This run uses the ASAP7 PDK with modified .lib files. The gates' delay, capacitance and power values were changed, so the results differ from those of the original ASAP7. The other PDK files (.lef, .gds, wire RC) are unchanged.

[src/rtl/shift_rows_stream.sv]
// Streaming AES-style ShiftRows: columns in, shifted columns out, via two ping-pong banks.
// Optional inverse mode is enabled by defining SHIFT_ROWS_INV_EN.
module shift_rows_stream #(
  parameter int NB = 4,
  parameter int BW = 8
) (
  input  logic            clk,
  input  logic            rst,
  input  logic            in_valid,
  output logic            in_ready,
  input  logic [4*BW-1:0] in_col,
  input  logic            in_inv,
  output logic            out_valid,
  input  logic            out_ready,
  output logic [4*BW-1:0] out_col,
  output logic            out_last
);

  localparam int             CW   = $clog2(NB);
  localparam logic [CW-1:0]  LAST = CW'(NB - 1);

  localparam logic [1:0] ST_EMPTY   = 2'd0;
  localparam logic [1:0] ST_FILLING = 2'd1;
  localparam logic [1:0] ST_FULL    = 2'd2;

  logic [1:0]      r_state [2];
  logic            r_wr_bank;
  logic            r_rd_bank;
  logic [CW-1:0]   r_wr_cnt;
  logic [CW-1:0]   r_rd_cnt;
  logic [4*BW-1:0] r_mem [2][NB];

  logic            w_in_fire;
  logic            w_out_fire;
  logic [4*BW-1:0] w_col;

`ifdef SHIFT_ROWS_INV_EN
  logic r_inv [2];
`else
  logic w_unused_inv;
  assign w_unused_inv = in_inv;
`endif

  // The read bank is FULL whenever the write bank is, so in/out transfers never share a bank.
  assign in_ready   = (r_state[r_wr_bank] != ST_FULL);
  assign out_valid  = (r_state[r_rd_bank] == ST_FULL);
  assign w_in_fire  = in_valid && in_ready;
  assign w_out_fire = out_valid && out_ready;

  always_ff @(posedge clk or negedge rst) begin
    if (!rst) begin
      r_state[0] <= ST_EMPTY;
      r_state[1] <= ST_EMPTY;
      r_wr_bank  <= 1'b0;
      r_rd_bank  <= 1'b0;
      r_wr_cnt   <= '0;
      r_rd_cnt   <= '0;
`ifdef SHIFT_ROWS_INV_EN
      r_inv[0]   <= 1'b0;
      r_inv[1]   <= 1'b0;
`endif
    end else begin
      if (w_out_fire) begin
        if (r_rd_cnt == LAST) begin
          r_state[r_rd_bank] <= ST_EMPTY;
          r_rd_bank          <= ~r_rd_bank;
          r_rd_cnt           <= '0;
        end else begin
          r_rd_cnt <= r_rd_cnt + CW'(1);
        end
      end
      if (w_in_fire) begin
        if (r_wr_cnt == LAST) begin
          r_state[r_wr_bank] <= ST_FULL;
          r_wr_bank          <= ~r_wr_bank;
          r_wr_cnt           <= '0;
        end else begin
          r_wr_cnt <= r_wr_cnt + CW'(1);
          if (r_wr_cnt == '0) begin
            r_state[r_wr_bank] <= ST_FILLING;
          end
        end
`ifdef SHIFT_ROWS_INV_EN
        if (r_wr_cnt == '0) begin
          r_inv[r_wr_bank] <= in_inv;
        end
`endif
      end
    end
  end

  // Column storage carries no reset; bank states alone decide what is visible.
  always_ff @(posedge clk) begin
    if (w_in_fire) begin
      r_mem[r_wr_bank][r_wr_cnt] <= in_col;
    end
  end

  genvar gi;
  generate
    for (gi = 0; gi < 4; gi++) begin : g_row
      localparam int OFF = (gi == 0) ? 0 :
                           (gi == 1) ? 1 :
                           (gi == 2) ? ((NB == 8) ? 3 : 2) :
                                       ((NB == 8) ? 4 : 3);
      logic [CW-1:0] w_idx;

      always_comb begin
        w_idx = CW'((int'(r_rd_cnt) + OFF) % NB);
`ifdef SHIFT_ROWS_INV_EN
        if (r_inv[r_rd_bank]) begin
          w_idx = CW'((int'(r_rd_cnt) + NB - OFF) % NB);
        end
`endif
      end

      assign w_col[gi*BW +: BW] = r_mem[r_rd_bank][w_idx][gi*BW +: BW];
    end
  endgenerate

  assign out_col  = out_valid ? w_col : '0;
  assign out_last = out_valid && (r_rd_cnt == LAST);

endmodule

[config.mk]
export PLATFORM = asap7
export DESIGN_NAME = shift_rows_stream
export DESIGN_NICKNAME = d
export VERILOG_FILES = /design/src/rtl/shift_rows_stream.sv
export SDC_FILE = /design/constraint.sdc
export NUM_CORES = 1
export LEC_CHECK = 0
export BC_NLDM_LIB_FILES = /design/modified/asap7sc7p5t_AO_RVT_FF_nldm_211120.lib /design/modified/asap7sc7p5t_INVBUF_RVT_FF_nldm_220122.lib /design/modified/asap7sc7p5t_OA_RVT_FF_nldm_211120.lib /design/modified/asap7sc7p5t_SIMPLE_RVT_FF_nldm_211120.lib /design/modified/asap7sc7p5t_SEQ_RVT_FF_nldm_220123.lib
export BUFFER_PORTS_ARGS = -buffer_cell BUFx4_ASAP7_75t_R
export CORE_MARGIN = 2
export CORE_UTILIZATION = 50
export CORNER = BC
export DETAILED_ROUTE_END_ITERATION = 8
export GPL_TIMING_DRIVEN = 0
export PLACE_DENSITY = 0.81
export SLEW_MARGIN = 20
export SYNTH_ARGS = -nofsm -noshare
export SYNTH_HDL_FRONTEND = slang
export SYNTH_SLANG_ARGS = --single-unit
[constraint.sdc]
# times in ps, capacitances in fF
create_clock -name clk -period 180 [get_ports clk]
set_input_delay 36 -clock clk [delete_from_list [all_inputs] [get_ports clk]]
set_output_delay 36 -clock clk [all_outputs]
set_load 5 [all_outputs]
[asap7_excerpts/config.mk]
# Some lines of asap7/config.mk
# A value set with ?= is a default, which the design's own settings replace.
export DONT_USE_CELLS          = *x1p*_ASAP7* *xp*_ASAP7*
export DONT_USE_CELLS          += SDF* ICG*
export IO_PLACER_H             ?= M4
export IO_PLACER_V             ?= M5
export PLACE_DENSITY ?= 0.60
export MIN_ROUTING_LAYER       ?= M2
export MIN_CLK_ROUTING_LAYER   ?= M4
export MAX_ROUTING_LAYER       ?= M7
[asap7_excerpts/tech.lef]
# Some lines of asap7/lef/asap7_tech_1x_201209.lef
LAYER M1
  TYPE ROUTING ;
  DIRECTION VERTICAL ;
  PITCH 0.036 ;
  WIDTH 0.018 ;
END M1
LAYER M2
  TYPE ROUTING ;
  DIRECTION HORIZONTAL ;
  WIDTH 0.018 ;
  PITCH 0.045 0.036 ;
END M2
LAYER M3
  TYPE ROUTING ;
  DIRECTION VERTICAL ;
  PITCH 0.036 ;
  WIDTH 0.018 ;
END M3
LAYER M4
  TYPE ROUTING ;
  DIRECTION HORIZONTAL ;
  PITCH 0.048 ;
  WIDTH 0.024 ;
END M4
LAYER M5
  TYPE ROUTING ;
  DIRECTION VERTICAL ;
  PITCH 0.048 ;
  WIDTH 0.024 ;
END M5
LAYER M6
  TYPE ROUTING ;
  DIRECTION HORIZONTAL ;
  PITCH 0.064 ;
  WIDTH 0.032 ;
END M6
LAYER M7
  TYPE ROUTING ;
  DIRECTION VERTICAL ;
  PITCH 0.064 ;
  WIDTH 0.032 ;
  TYPE ROUTING ;
  DIRECTION VERTICAL ;
END M7
# Some lines of asap7/lef/asap7sc7p5t_28_R_1x_220121a.lef
SITE asap7sc7p5t
  CLASS CORE ;
  SIZE 0.054 BY 0.270 ;
END asap7sc7p5t
[asap7_excerpts/setRC.tcl]
# Some lines of asap7/setRC.tcl
# kohm/um and fF/um, for estimates until the routed wires are extracted.
set_layer_rc -layer M2 -resistance 4.62311E-02 -capacitance 1.84542E-01
set_layer_rc -layer M3 -resistance 3.63251E-02 -capacitance 1.53955E-01
set_layer_rc -layer M4 -resistance 2.03083E-02 -capacitance 1.89434E-01
set_layer_rc -layer M5 -resistance 1.93005E-02 -capacitance 1.71593E-01
set_layer_rc -layer M6 -resistance 1.18619E-02 -capacitance 1.76146E-01
set_layer_rc -layer M7 -resistance 1.25311E-02 -capacitance 1.47030E-01
set_wire_rc -signal -resistance 3.23151E-02 -capacitance 1.73323E-01
set_wire_rc -clock -resistance 5.13971E-02 -capacitance 1.44549E-01
[asap7_excerpts/modified/cells.lib]
/* modified .lib (not the original values) */
/* An excerpt, not the whole library; the values are the modified ones that the flow read. Cells:
   for some kinds of gate, the type with the most instances after synthesis of the first run. It
   also covers part of the worst setup path after synthesis of the first run. Some of that path's
   arcs have their delay table, with only the index points near the path's slews and loads. Where
   several tables fit an arc's edges, the slowest sets its delay; tables that set no delay on this
   path are left out. Further tables are examples, with their first few index points only. Units and
   nominal conditions, the same in each file, are given once. Other cells, attributes and tables are
   omitted. */
/* /design/modified/asap7sc7p5t_AO_RVT_FF_nldm_211120.lib (modified) */
library (asap7sc7p5t_AO_RVT_FF_nldm_211120) {
  delay_model : table_lookup;
  capacitive_load_unit (1,ff);
  leakage_power_unit : "1pW";
  time_unit : "1ps";
  voltage_unit : "1V";
  nom_voltage : 0.77;
  lu_table_template (delay_template_7x7_x1) {
    variable_1 : input_net_transition;
    variable_2 : total_output_net_capacitance;
  }
  power_lut_template (power_template_7x7_x1) {
    variable_1 : input_transition_time;
    variable_2 : total_output_net_capacitance;
  }
  cell (AO21x1_ASAP7_75t_R) {
    area : 0.08748;
    leakage_power () {
      value : 142.706;
    }
    pin (Y) {
      direction : output;
      function : "(A1 * A2) + (B)";
      max_capacitance : 46.08;
      timing () {
        related_pin : "B";
        timing_sense : positive_unate;
        timing_type : combinational;
        when : "(!A1 * A2)";
        cell_fall (delay_template_7x7_x1) {
          index_1 ("5, 10");
          index_2 ("0.72, 1.44");
          values ( \
            "13.4873, 15.452", \
            "14.4906, 16.4569" \
          );
        }
      }
      internal_power () {
        related_pin : "B";
        when : "(!A1 * !A2)";
        rise_power (power_template_7x7_x1) {
          index_1 ("5, 10, 20");
          index_2 ("0.72, 1.44");
          values ( \
            "0.123317, 0.129119", \
            "0.117396, 0.12217", \
            "0.113929, 0.118256" \
          );
        }
      }
    }
    pin (A1) {
      direction : input;
      capacitance : 0.539407;
    }
    pin (A2) {
      direction : input;
      capacitance : 0.551731;
    }
    pin (B) {
      direction : input;
      capacitance : 0.551983;
    }
  }
  cell (AO22x1_ASAP7_75t_R) {
    area : 0.13122;
    pin (Y) {
      direction : output;
      function : "(A1 * A2) + (B1 * B2)";
      max_capacitance : 46.08;
      timing () {
        related_pin : "B1";
        timing_sense : positive_unate;
        timing_type : combinational;
        when : "(!A1 * A2 * B2)";
        cell_fall (delay_template_7x7_x1) {
          index_1 ("5, 10");
          index_2 ("2.88, 5.76");
          values ( \
            "21.8355, 28.2491", \
            "23.1038, 29.5147" \
          );
        }
      }
    }
    pin (A1) {
      direction : input;
      capacitance : 0.361155;
    }
    pin (A2) {
      direction : input;
      capacitance : 0.392451;
    }
    pin (B1) {
      direction : input;
      capacitance : 0.382353;
    }
    pin (B2) {
      direction : input;
      capacitance : 0.405532;
    }
  }
}
/* /design/modified/asap7sc7p5t_INVBUF_RVT_FF_nldm_220122.lib (modified) */
library (asap7sc7p5t_INVBUF_RVT_FF_nldm_211120) {
  lu_table_template (delay_template_7x7_x1) {
    variable_1 : input_net_transition;
    variable_2 : total_output_net_capacitance;
  }
  cell (BUFx2_ASAP7_75t_R) {
    area : 0.0729;
    leakage_power () {
      value : 124.379;
    }
    pin (Y) {
      direction : output;
      function : "A";
      max_capacitance : 92.16;
    }
    pin (A) {
      direction : input;
      capacitance : 0.473174;
    }
  }
  cell (BUFx3_ASAP7_75t_R) {
    area : 0.08748;
    pin (Y) {
      direction : output;
      function : "A";
      max_capacitance : 92.16;
      timing () {
        related_pin : "A";
        timing_sense : positive_unate;
        timing_type : combinational;
        cell_fall (delay_template_7x7_x1) {
          index_1 ("10, 20, 40");
          index_2 ("1.44, 2.88, 5.76, 11.52, 23.04");
          values ( \
            "16.547, 18.481, 21.7325, 27.492, 38.3999", \
            "20.2482, 22.1776, 25.4352, 31.2101, 42.1092", \
            "25.7483, 27.8322, 31.2343, 37.1228, 48.0737" \
          );
        }
      }
    }
    pin (A) {
      direction : input;
      capacitance : 0.568681;
    }
  }
  cell (INVx1_ASAP7_75t_R) {
    area : 0.04374;
    leakage_power () {
      value : 53.1644;
    }
    pin (Y) {
      direction : output;
      function : "!A";
      max_capacitance : 46.08;
      timing () {
        related_pin : "A";
        timing_sense : negative_unate;
        timing_type : combinational;
        cell_rise (delay_template_7x7_x1) {
          index_1 ("5, 10");
          index_2 ("0.72, 1.44, 2.88");
          values ( \
            "4.68473, 6.46604, 9.95413", \
            "6.01789, 7.98289, 11.4553" \
          );
        }
      }
    }
    pin (A) {
      direction : input;
      capacitance : 0.499113;
    }
  }
}
/* /design/modified/asap7sc7p5t_OA_RVT_FF_nldm_211120.lib (modified) */
library (asap7sc7p5t_OA_RVT_FF_nldm_211120) {
  lu_table_template (delay_template_7x7_x1) {
    variable_1 : input_net_transition;
    variable_2 : total_output_net_capacitance;
  }
  cell (OA211x2_ASAP7_75t_R) {
    area : 0.11664;
    leakage_power () {
      value : 185.68;
    }
    pin (Y) {
      direction : output;
      function : "(A1 * B * C) + (A2 * B * C)";
      max_capacitance : 92.16;
      timing () {
        related_pin : "A2";
        timing_sense : positive_unate;
        timing_type : combinational;
        cell_fall (delay_template_7x7_x1) {
          index_1 ("20, 40, 80");
          index_2 ("1.44, 2.88");
          values ( \
            "28.4799, 31.4613", \
            "34.5126, 37.4697", \
            "43.5186, 46.6569" \
          );
        }
      }
    }
    pin (A1) {
      direction : input;
      capacitance : 0.384228;
    }
    pin (A2) {
      direction : input;
      capacitance : 0.404997;
    }
    pin (B) {
      direction : input;
      capacitance : 0.310282;
    }
    pin (C) {
      direction : input;
      capacitance : 0.317555;
    }
  }
}
/* /design/modified/asap7sc7p5t_SIMPLE_RVT_FF_nldm_211120.lib (modified) */
library (asap7sc7p5t_SIMPLE_RVT_FF_nldm_250407) {
  lu_table_template (delay_template_7x7) {
    variable_1 : input_net_transition;
    variable_2 : total_output_net_capacitance;
  }
  power_lut_template (power_template_7x7) {
    variable_1 : input_transition_time;
    variable_2 : total_output_net_capacitance;
  }
  cell (AND3x1_ASAP7_75t_R) {
    area : 0.08748;
    cell_leakage_power : 104.461;
    leakage_power () {
      value : 104.461;
    }
    pin (Y) {
      direction : output;
      function : "(A * B * C)";
      max_capacitance : 46.08;
      timing () {
        related_pin : "A";
        timing_sense : positive_unate;
        timing_type : combinational;
        cell_rise (delay_template_7x7) {
          index_1 ("5, 10, 20");
          index_2 ("0.72, 1.44, 2.88");
          values ( \
            "15.5534, 18.0812, 22.3976", \
            "16.7933, 19.3071, 23.6168", \
            "19.2512, 21.7781, 26.1014" \
          );
        }
      }
    }
    pin (A) {
      direction : input;
      capacitance : 0.450792;
    }
    pin (B) {
      direction : input;
      capacitance : 0.422588;
    }
    pin (C) {
      direction : input;
      capacitance : 0.445338;
    }
  }
  cell (NAND2x1_ASAP7_75t_R) {
    area : 0.08748;
    cell_leakage_power : 165.762;
    leakage_power () {
      value : 165.762;
    }
    pin (Y) {
      direction : output;
      function : "(!A) + (!B)";
      max_capacitance : 46.08;
      timing () {
        related_pin : "A";
        timing_sense : negative_unate;
        timing_type : combinational;
        cell_rise (delay_template_7x7) {
          index_1 ("5, 10, 20");
          index_2 ("0.72, 1.44");
          values ( \
            "7.057, 8.87905", \
            "8.54852, 10.3815", \
            "11.1878, 13.3687" \
          );
        }
      }
    }
    pin (A) {
      direction : input;
      capacitance : 0.863184;
    }
    pin (B) {
      direction : input;
      capacitance : 0.86444;
    }
  }
  cell (NOR2x1_ASAP7_75t_R) {
    area : 0.08748;
    cell_leakage_power : 87.6172;
    leakage_power () {
      value : 87.6172;
    }
    pin (Y) {
      direction : output;
      function : "(!A * !B)";
      max_capacitance : 46.08;
      timing () {
        related_pin : "A";
        timing_sense : negative_unate;
        timing_type : combinational;
        cell_rise (delay_template_7x7) {
          index_1 ("5, 10, 20");
          index_2 ("0.72, 1.44");
          values ( \
            "7.82545, 10.0042", \
            "9.23107, 11.4793", \
            "11.042, 13.7225" \
          );
        }
      }
      internal_power () {
        related_pin : "B";
        rise_power (power_template_7x7) {
          index_1 ("5, 10");
          index_2 ("0.72, 1.44, 2.88");
          values ( \
            "0.431255, 0.441221, 0.449237", \
            "0.420174, 0.428439, 0.439331" \
          );
        }
      }
    }
    pin (A) {
      direction : input;
      capacitance : 1.10033;
    }
    pin (B) {
      direction : input;
      capacitance : 1.11523;
    }
  }
  cell (OR3x1_ASAP7_75t_R) {
    area : 0.08748;
    cell_leakage_power : 88.8242;
    leakage_power () {
      value : 88.8242;
    }
    pin (Y) {
      direction : output;
      function : "(A) + (B) + (C)";
      max_capacitance : 46.08;
      timing () {
        related_pin : "A";
        timing_sense : positive_unate;
        timing_type : combinational;
        cell_rise (delay_template_7x7) {
          index_1 ("5, 10");
          index_2 ("0.72, 1.44");
          values ( \
            "6.39074, 7.7223", \
            "7.29101, 8.62426" \
          );
        }
      }
    }
    pin (A) {
      direction : input;
      capacitance : 0.581789;
    }
    pin (B) {
      direction : input;
      capacitance : 0.545736;
    }
    pin (C) {
      direction : input;
      capacitance : 0.575179;
    }
  }
  cell (TIEHIx1_ASAP7_75t_R) {
    area : 0.04374;
    cell_leakage_power : 1.68645;
    leakage_power () {
      value : 1.68645;
    }
    pin (H) {
      direction : output;
      function : "1";
    }
  }
  cell (XNOR2x2_ASAP7_75t_R) {
    area : 0.16038;
    cell_leakage_power : 208.393;
    leakage_power () {
      value : 208.393;
    }
    pin (Y) {
      direction : output;
      function : "(A * B) + (!A * !B)";
      max_capacitance : 92.16;
      timing () {
        related_pin : "A";
        timing_sense : non_unate;
        timing_type : combinational;
        cell_rise (delay_template_7x7) {
          index_1 ("5, 10, 20");
          index_2 ("1.44, 2.88, 5.76");
          values ( \
            "15.7588, 17.4821, 20.5759", \
            "16.6369, 18.3643, 21.455", \
            "18.1738, 19.8989, 22.9976" \
          );
        }
      }
    }
    pin (A) {
      direction : input;
      capacitance : 0.844147;
    }
    pin (B) {
      direction : input;
      capacitance : 0.791185;
    }
  }
}
/* /design/modified/asap7sc7p5t_SEQ_RVT_FF_nldm_220123.lib (modified) */
library (asap7sc7p5t_SEQ_RVT_FF_nldm_220123) {
  lu_table_template (delay_template_7x7) {
    variable_1 : input_net_transition;
    variable_2 : total_output_net_capacitance;
  }
  power_lut_template (passive_power_template_7x1) {
    variable_1 : input_transition_time;
  }
  cell (DFFASRHQNx1_ASAP7_75t_R) {
    area : 0.37908;
    pin (QN) {
      direction : output;
      function : "IQN";
      max_capacitance : 46.08;
      timing () {
        related_pin : "CLK";
        timing_sense : non_unate;
        timing_type : rising_edge;
        cell_fall (delay_template_7x7) {
          index_1 ("5, 10, 20");
          index_2 ("2.88, 5.76");
          values ( \
            "36.9377, 44.548", \
            "38.1527, 45.7607", \
            "40.3683, 47.9767" \
          );
        }
      }
    }
    pin (CLK) {
      direction : input;
      capacitance : 0.39749;
    }
    pin (D) {
      direction : input;
      capacitance : 0.492509;
    }
    pin (RESETN) {
      direction : input;
      capacitance : 0.634298;
    }
    pin (SETN) {
      direction : input;
      capacitance : 0.919923;
    }
    ff (IQN,IQNN) {
      clear : "!SETN";
      clocked_on : "CLK";
      next_state : "!D";
      preset : "!RESETN";
    }
  }
  cell (DFFHQNx1_ASAP7_75t_R) {
    area : 0.2916;
    leakage_power () {
      value : 159.74;
    }
    pin (QN) {
      direction : output;
      function : "IQN";
      max_capacitance : 46.08;
    }
    pin (CLK) {
      direction : input;
      capacitance : 0.412388;
      internal_power () {
        when : "(!D * !QN)";
        fall_power (passive_power_template_7x1) {
          index_1 ("5, 10, 20");
          values ( \
            "0.613148, 0.608199, 0.603794" \
          );
        }
      }
    }
    pin (D) {
      direction : input;
      capacitance : 0.490866;
    }
    ff (IQN,IQNN) {
      clocked_on : "CLK";
      next_state : "!D";
    }
  }
}
(results with the modified .lib)
; Use of the excerpt's cells after synthesis of the first run
[synth_cell_usage]
columns = cell_type, n, area_um2
row1 = AO21x1, 326, 28.518
row2 = DFFHQNx1, 256, 74.650
row3 = INVx1, 141, 6.167
row4 = NOR2x1, 129, 11.285
row5 = AND3x1, 127, 11.110
row6 = NAND2x1, 103, 9.010
row7 = BUFx2, 63, 4.593
row8 = OA211x2, 51, 5.949
row9 = BUFx3, 30, 2.624
row10 = OR3x1, 11, 0.962
row11 = DFFASRHQNx1, 10, 3.791
row12 = XNOR2x2, 4, 0.642
row13 = AO22x1, 4, 0.525
row14 = TIEHIx1, 1, 0.044
row15 = types not in the excerpt (20), 191, 22.351
row16 = all cells, 1447, 182.221

; Slew, load and delay along the worst setup path after synthesis of the first run
; OpenSTA, ideal clock, no wires.
[synth_launch]
path_kind = flip-flop to output port
launch_clock_arrival_ps = 0.0
[synth_path_arcs]
columns = cell_type, pins, edge_in_out, input_slew_ps, output_load_fF, arc_delay_ps
row1 = DFFASRHQNx1, CLK->QN, rise->fall, 0.0, 4.48, 39.9
row2 = BUFx3, A->Y, fall->fall, 27.2, 4.58, 26.2
row3 = BUFx3, A->Y, fall->fall, 13.8, 9.72, 27.1
row4 = OA211x2, A2->Y, fall->fall, 23.0, 0.55, 27.5
row5 = AO21x1, B->Y, fall->fall, 9.7, 0.38, 13.5
row6 = AO22x1, B1->Y, fall->fall, 5.3, 5.00, 26.6
[synth_path_end]
arrival_time_ps = 160.8
required_ps = 144.0
path_slack_ps = -16.8

(results with the modified .lib)
==> run metrics, run 1 <==
status finished, violations left; violated checks setup timing; ant diodes 0; WL/cell 2.88 um; clock sink total 266; first-pass GRT wire length 7.70 mm; post-layout min period 304 ps; Routability Congestion 0.607; hold endpoint r_mem[0][8]; largest net degree at the start of global routing 12; Placement Setup Slack -57.7 ps; Post-layout nets 1727; total track usage 11.6%; DR pass1 iterations 4; die height 23.1 um; total CTS buffers 34; setup slack, reg-to-reg -29 ps; commonest non-fill, non-tap cell in the layout AO21x1; relative slew slack 81.9%; Leak 0.205 uW; DP HPWL 3.38 mm; total power 12500 uW; Async S/R FF share, synth 3.76%; CP max-delay cell DFFASRHQNx1; required time worst endpoint 144 ps; later-pin clock latency in the skew report 81 ps; initial DRC count 299; Reg2Reg Depth 7; number of distinct library cells after synthesis 34; Worst Path Max Fanout 8; crit end category output port; Seq/Total Area, Yosys 43.0%; path type of the worst setup path reg2out; Die W 23.1 um; Initial Util 50.7%; Final Skew 3.19 ps; Worst Hold Depth 4; startpoint types flop; CTS HTree Levels 2; Worst-path clk slew 13 ps; crit path cell chain BUFx6f -> BUFx12f -> BUFx4 -> OA211x2 -> OR3x1 -> AND3x4 -> BUFx6f; Max Cap Violations 0; post-synthesis cell count 1447; num ports 72; Yosys warning total 1; HP Start in_col[8]; Row Count 70; delay-heaviest family, CP buffers and inverters; DR vias 15100; layout cell share with drive strength beyond 1 31.4%; GR Overflow Total 0; Root Buffer BUFx4; CTS tree built; Yosys reg bits 266; Post-route DRC 0; CP arrival 268 ps; worst slew pin tran 58.1 ps; worst setup margin -124 ps; maximum VDD drop 0.0165 V; Port-buffer cells 70; RR Endpoint r_rd_bank; most frequent cells in the layout 326 x AO21x1, 256 x DFFHQNx1, 137 x INVx1; mapped cell area 182 sq um; P per Cell Area 56900 mW/mm^2; Final Hold Vio Count 0; antenna-violating nets left 0; number of global-route vias before repair 13100; Tcrit/Tclk final 169%; Max Slew Vio Count 0; worst hold path class in2reg; total routed wirelength 5.32 mm; clk buf depth 3; FMAX 3280 MHz; RR Startpoint r_rd_cnt[0]; crit-path most repeated cell BUFx6f; total negative slack -4347 ps; CP Buf/Inv Count 4; Total Die Area 533 sq um; core area 359 sq um; setup violators final 66; area grow syn2layout 20.5%; ys flop type DFFHQNx1; RSZ-0062 raised after global routing yes; syn avg cell area 0.126 sq um; CP peak stage delay 38 ps; Via density 8.15
[registers in the layout, summed over array words and instances, names as in the netlist]
| signal | cells |
|---|---|
| r_wr_bank | 1 |
| r_rd_cnt | 2 |
| r_state | 4 |
| r_rd_bank | 1 |
| r_mem | 256 |
| r_wr_cnt | 2 |
[cell type report]
| cell class | instances | area (sq um) |
|---|---|---|
| inverter | 143 | 6.40 |
| tap | 140 | 4.08 |
| timing repair inverter | 1 | 0.0875 |
| fill | 1730 | 140 |
| tie | 10 | 0.437 |
| sequential | 266 | 78.4 |
| clock inverter | 2 | 0.160 |
| timing repair buffer | 202 | 19.9 |
| clock buffer | 53 | 7.48 |
| multi-input combinational | 917 | 87.4 |
| buffer | 115 | 15.2 |
[Yosys cell counts, types with 21 or more instances]
cell      count  area [sq um]
AND2x2       27          2.36
BUFx3        30          2.62
BUFx2        63          4.59
INVx1       141          6.17
OA21x2       33          3.37
AND3x1      127          11.1
OA211x2      51          5.95
NAND2x1     103          9.01
DFFHQNx1    256          74.6
AO21x1      326          28.5
AO32x1       21          2.45
NOR2x1      129          11.3
AOI21x1      43          5.02
[cell families (layout without fill, tap and decap cells)]
kind of cell	Yosys count	count (layout)	share of synthesized area (%)
compound gates	508	509	27.3
simple gates	404	404	19.5
flops	266	266	43.0
buf+inv	264	516	9.75
xor+xnor	4	4	0.352
other cells	1	10	0.0240
[routing by layer]
layer	vias up	track usage [%]	routed length, um
M1	5344	-	-
M3	1566	23.8	2560
M6	0	0.0918	2
M4	200	3.55	893
M2	7960	26.0	1660
M5	2	2.75	197
M7	-	0	0
[stage by stage]
stage / instance area [sq um] / hold slack, ps / util (%) / cells
after global placement: 195 / 34.9 / 54.4 / 1666
after floorplan: 184 / 22.6 / - / 1456
final: 220 / 2.30 / 61.1 / 1849
after CTS: 216 / 0.0515 / 60.2 / 1823
after global routing: 220 / 0.0230 / 61.1 / 1849
after detailed placement: 195 / 34.9 / 54.4 / 1666
[what timing repair did]
item	4_1_cts	5_1_grt
endpoints found under the setup margin	35	160
hold endpoints to repair	272	27
setup buffers	20	11
resized for setup	159	33
gates cloned	13	3
hold buffers	75	12
pin swaps	27	15
[report_power, final]
| part | internal [uW] | switching (uW) |
|---|---|---|
| Combinational | 3340 | 3450 |
| Clock | 652 | 683 |
| Sequential | 3660 | 707 |
[worst max-delay path by stage]
stage | from | endpoint | slack, ps | cells after the start
finish | r_rd_bank | out_col[7] | -124 | 7
global route | r_rd_cnt[0] | out_col[3] | -132 | 6
CTS | r_rd_bank | out_col[14] | -123 | 8
detailed placement | r_rd_bank | out_col[13] | -58 | 7
global placement | r_rd_bank | out_col[13] | -58 | 7
floorplan | r_rd_cnt[0] | out_col[0] | -9 | 6
[worst min-delay path: stages]
cell and delay [ps]:
BUFx2 13, BUFx4 22, AND3x1 11, AO21x1 11
Power figures use the tool's default switching activity.
==> run 2, diff against run 1 <==
--- a/config.mk
+++ b/config.mk
@@ -10,6 +10,7 @@
 export CORE_MARGIN = 2
 export CORE_UTILIZATION = 50
 export CORNER = BC
+export CTS_BUF_LIST = BUFx8_ASAP7_75t_R
 export DETAILED_ROUTE_END_ITERATION = 8
 export GPL_TIMING_DRIVEN = 0
 export PLACE_DENSITY = 0.81
==> constraint.sdc (replaced) <==
# times in ps, capacitances in fF
create_clock -name clk -period 180 [get_ports clk]
set_input_delay 9 -clock clk [delete_from_list [all_inputs] [get_ports clk]]
set_output_delay 9 -clock clk [all_outputs]
set_load 5 [all_outputs]
(results with the modified .lib)
==> run 2 against run 1 <==
- the flow still finishes with violations (setup timing)
- via count down 1.0%
- register-to-register slack better by 31 ps
- count of clock-buffer cells in the layout is 10 lower
- global-route usage shrank 0.26 points
- final area is 0.59% higher
- critical path type unchanged
==> run metrics, run 2 (synthesis results as in run 1) <==
CP max-delay cell DFFASRHQNx1; DR pass1 iterations 4 (unchanged); number of global-route vias before repair 13200 (+0.59%); Placement Setup Slack -35.8 ps (+21.8 ps); Area after DPL 194 sq um (-0.79%); top flop regs r_mem: 256 flops, r_state: 4 flops; startpoint types flop; Routability Congestion 0.606 (about the same); area grow syn2layout 21.2%; RSZ-0062 raised after global routing yes; Total Die Area 533 sq um (unchanged); Final Hold Vio Count 0 (unchanged); worst slew pin tran 56.5 ps (-1.56 ps); most frequent cells in the layout 326 x AO21x1, 256 x DFFHQNx1, 146 x INVx1; antenna-violating nets left 0 (unchanged); design area 221 sq um (+0.59%); num ports 72 (unchanged); Via density 8.00 (-1.9%); later-pin clock latency in the skew report 72 ps (-9 ps); placed cell count 1666 (unchanged); GR Overflow Total 0 (unchanged); path type of the worst setup path reg2out; delay-heaviest family, CP buffers and inverters; Root Buffer BUFx8; commonest non-fill, non-tap cell in the layout AO21x1; CP Buf/Inv Count 5 (+1); status finished, violations left; DR vias 14900 (-1.0%); largest net degree at the start of global routing 12 (unchanged); crit path cell chain BUFx6f -> INVx6 -> BUFx12f -> BUFx12f -> OA211x2 -> AO21x1 -> AO22x2 -> BUFx6f; Tcrit/Tclk final 151% (-18 points); Post-route DRC 0 (unchanged); clock sink total 266 (unchanged); CP arrival 262 ps (-6 ps); max reg flops 256 (unchanged); M3 wire length 2.50 mm (-2.4%); DP HPWL 3.40 mm (+0.43%); Worst Path Max Fanout 8 (unchanged); total track usage 11.3% (-0.26 points); setup slack, reg-to-reg 1 ps (+31 ps); CTS tree built; Most flops, register r_mem; Port-buffer cells 70 (unchanged); relative slew slack 82.3% (+0.49 points); first-pass GRT wire length 7.56 mm (-1.8%); Non-Filler Instances 1866 (+0.92%); wire length on M4 842 um (-5.7%); P per Cell Area 56900 mW/mm^2 (about the same); CP peak stage delay 36 ps (-2 ps); die height 23.1 um (unchanged); Worst-path clk slew 12 ps (about the same); crit end category output port; initial DRC count 361 (+21%); FMAX 3690 MHz (+12%); Post-layout nets 1743 (+0.93%); ant diodes 0 (unchanged); Row Count 70 (unchanged); layout cell share with drive strength beyond 1 30.9% (-0.42 points); worst hold path class in2reg; maximum VDD drop 0.0167 V (+1.5%); Final Skew 3.20 ps (+0.0142 ps); required time worst endpoint 171 ps (+27 ps); core area 359 sq um (unchanged); CTS HTree Levels 2 (unchanged); setup violators final 34 (-48%); Max Cap Violations 0 (unchanged); DRT M2 WL 1.68 mm (+1.1%); total CTS buffers 34 (unchanged); Initial Util 50.7% (unchanged); Die W 23.1 um (unchanged); Max Slew Vio Count 0 (unchanged); total routed wirelength 5.22 mm (-1.8%); violated checks setup timing; WL/cell 2.80 um (-2.7%); post-layout min period 271 ps (-33.2 ps); worst setup margin -91.3 ps (+33.2 ps); Leak 0.206 uW (+0.59%); clk buf depth 3 (unchanged)
run 2: report_power, final:
group | internal, uW | total [uW] | switching (uW)
sequential | 3660 | 4360 | 701
clock | 702 | 1410 | 704
combinational | 3340 | 6790 | 3450
total | 7710 | 12600 | 4850
run 2: path summary, 6_finish.rpt:
check	startpoint	end	cells after the start
setup / recovery	r_rd_bank	out_col[13]	8
max in group asynchronous	rst	r_rd_cnt[0]	5
hold / removal	in_valid	r_wr_cnt[0]	5
hold reg to reg	r_mem[0][84]	r_mem[0][84]	2
min in group asynchronous	rst	r_wr_cnt[0]	5
setup reg to reg	r_wr_cnt[1]	r_mem[1][15]	6
run 2: layout make-up:
type	instances	area (sq um)
inverters	143	6.40
well taps	140	4.08
clock buffers	43	7.52
plain buffers	113	14.7
multi-input cells	920	87.5
repair buffers	218	21.2
tie cells	10	0.437
fillers	1684	138
flip-flops and latches	266	78.4
clock inverters	13	0.685
run 2: layer usage:
| metal | vias to the layer above | part of all wire (%) | global-route usage (%) |
|---|---|---|---|
| M1 | 5381 | - | - |
| M2 | 7955 | 32 | 25.6 |
| M3 | 1422 | 48 | 23.1 |
| M4 | 154 | 16 | 3.23 |
| M5 | 8 | 3.7 | 2.87 |
| M6 | 0 | 0.096 | 0.161 |
| M7 | - | 0 | 0 |
run 2: repair_timing:
action | CTS | global route
gates resized for setup | 193 | 28
pin swaps | 25 | 7
gates cloned | 15 | 3
hold buffers | 107 | 0
setup endpoints to repair | 35 | 148
setup buffers | 15 | 13
hold endpoints to repair | 273 | 0
run 2: stage by stage:
step | total power [uW] | hold WS, ps | TNS [ps] | utilization (%)
floorplan | 9150 | -4.35 | 0 | -
finish | 12600 | 3.34 | -2884 | 61.5
detailed placement | 10300 | 23.8 | -958 | 54.0
global placement | 10200 | 23.6 | -939 | 54.0
CTS | 12300 | 2.44 | -2655 | 60.8
global route | 12900 | 3.27 | -3046 | 61.5
run 2: tightest hold or removal path, cell delays in order:
cell and delay, ps:
BUFx2 13, BUFx4 22, BUFx2 17, AND3x1 10, XNOR2x2 13
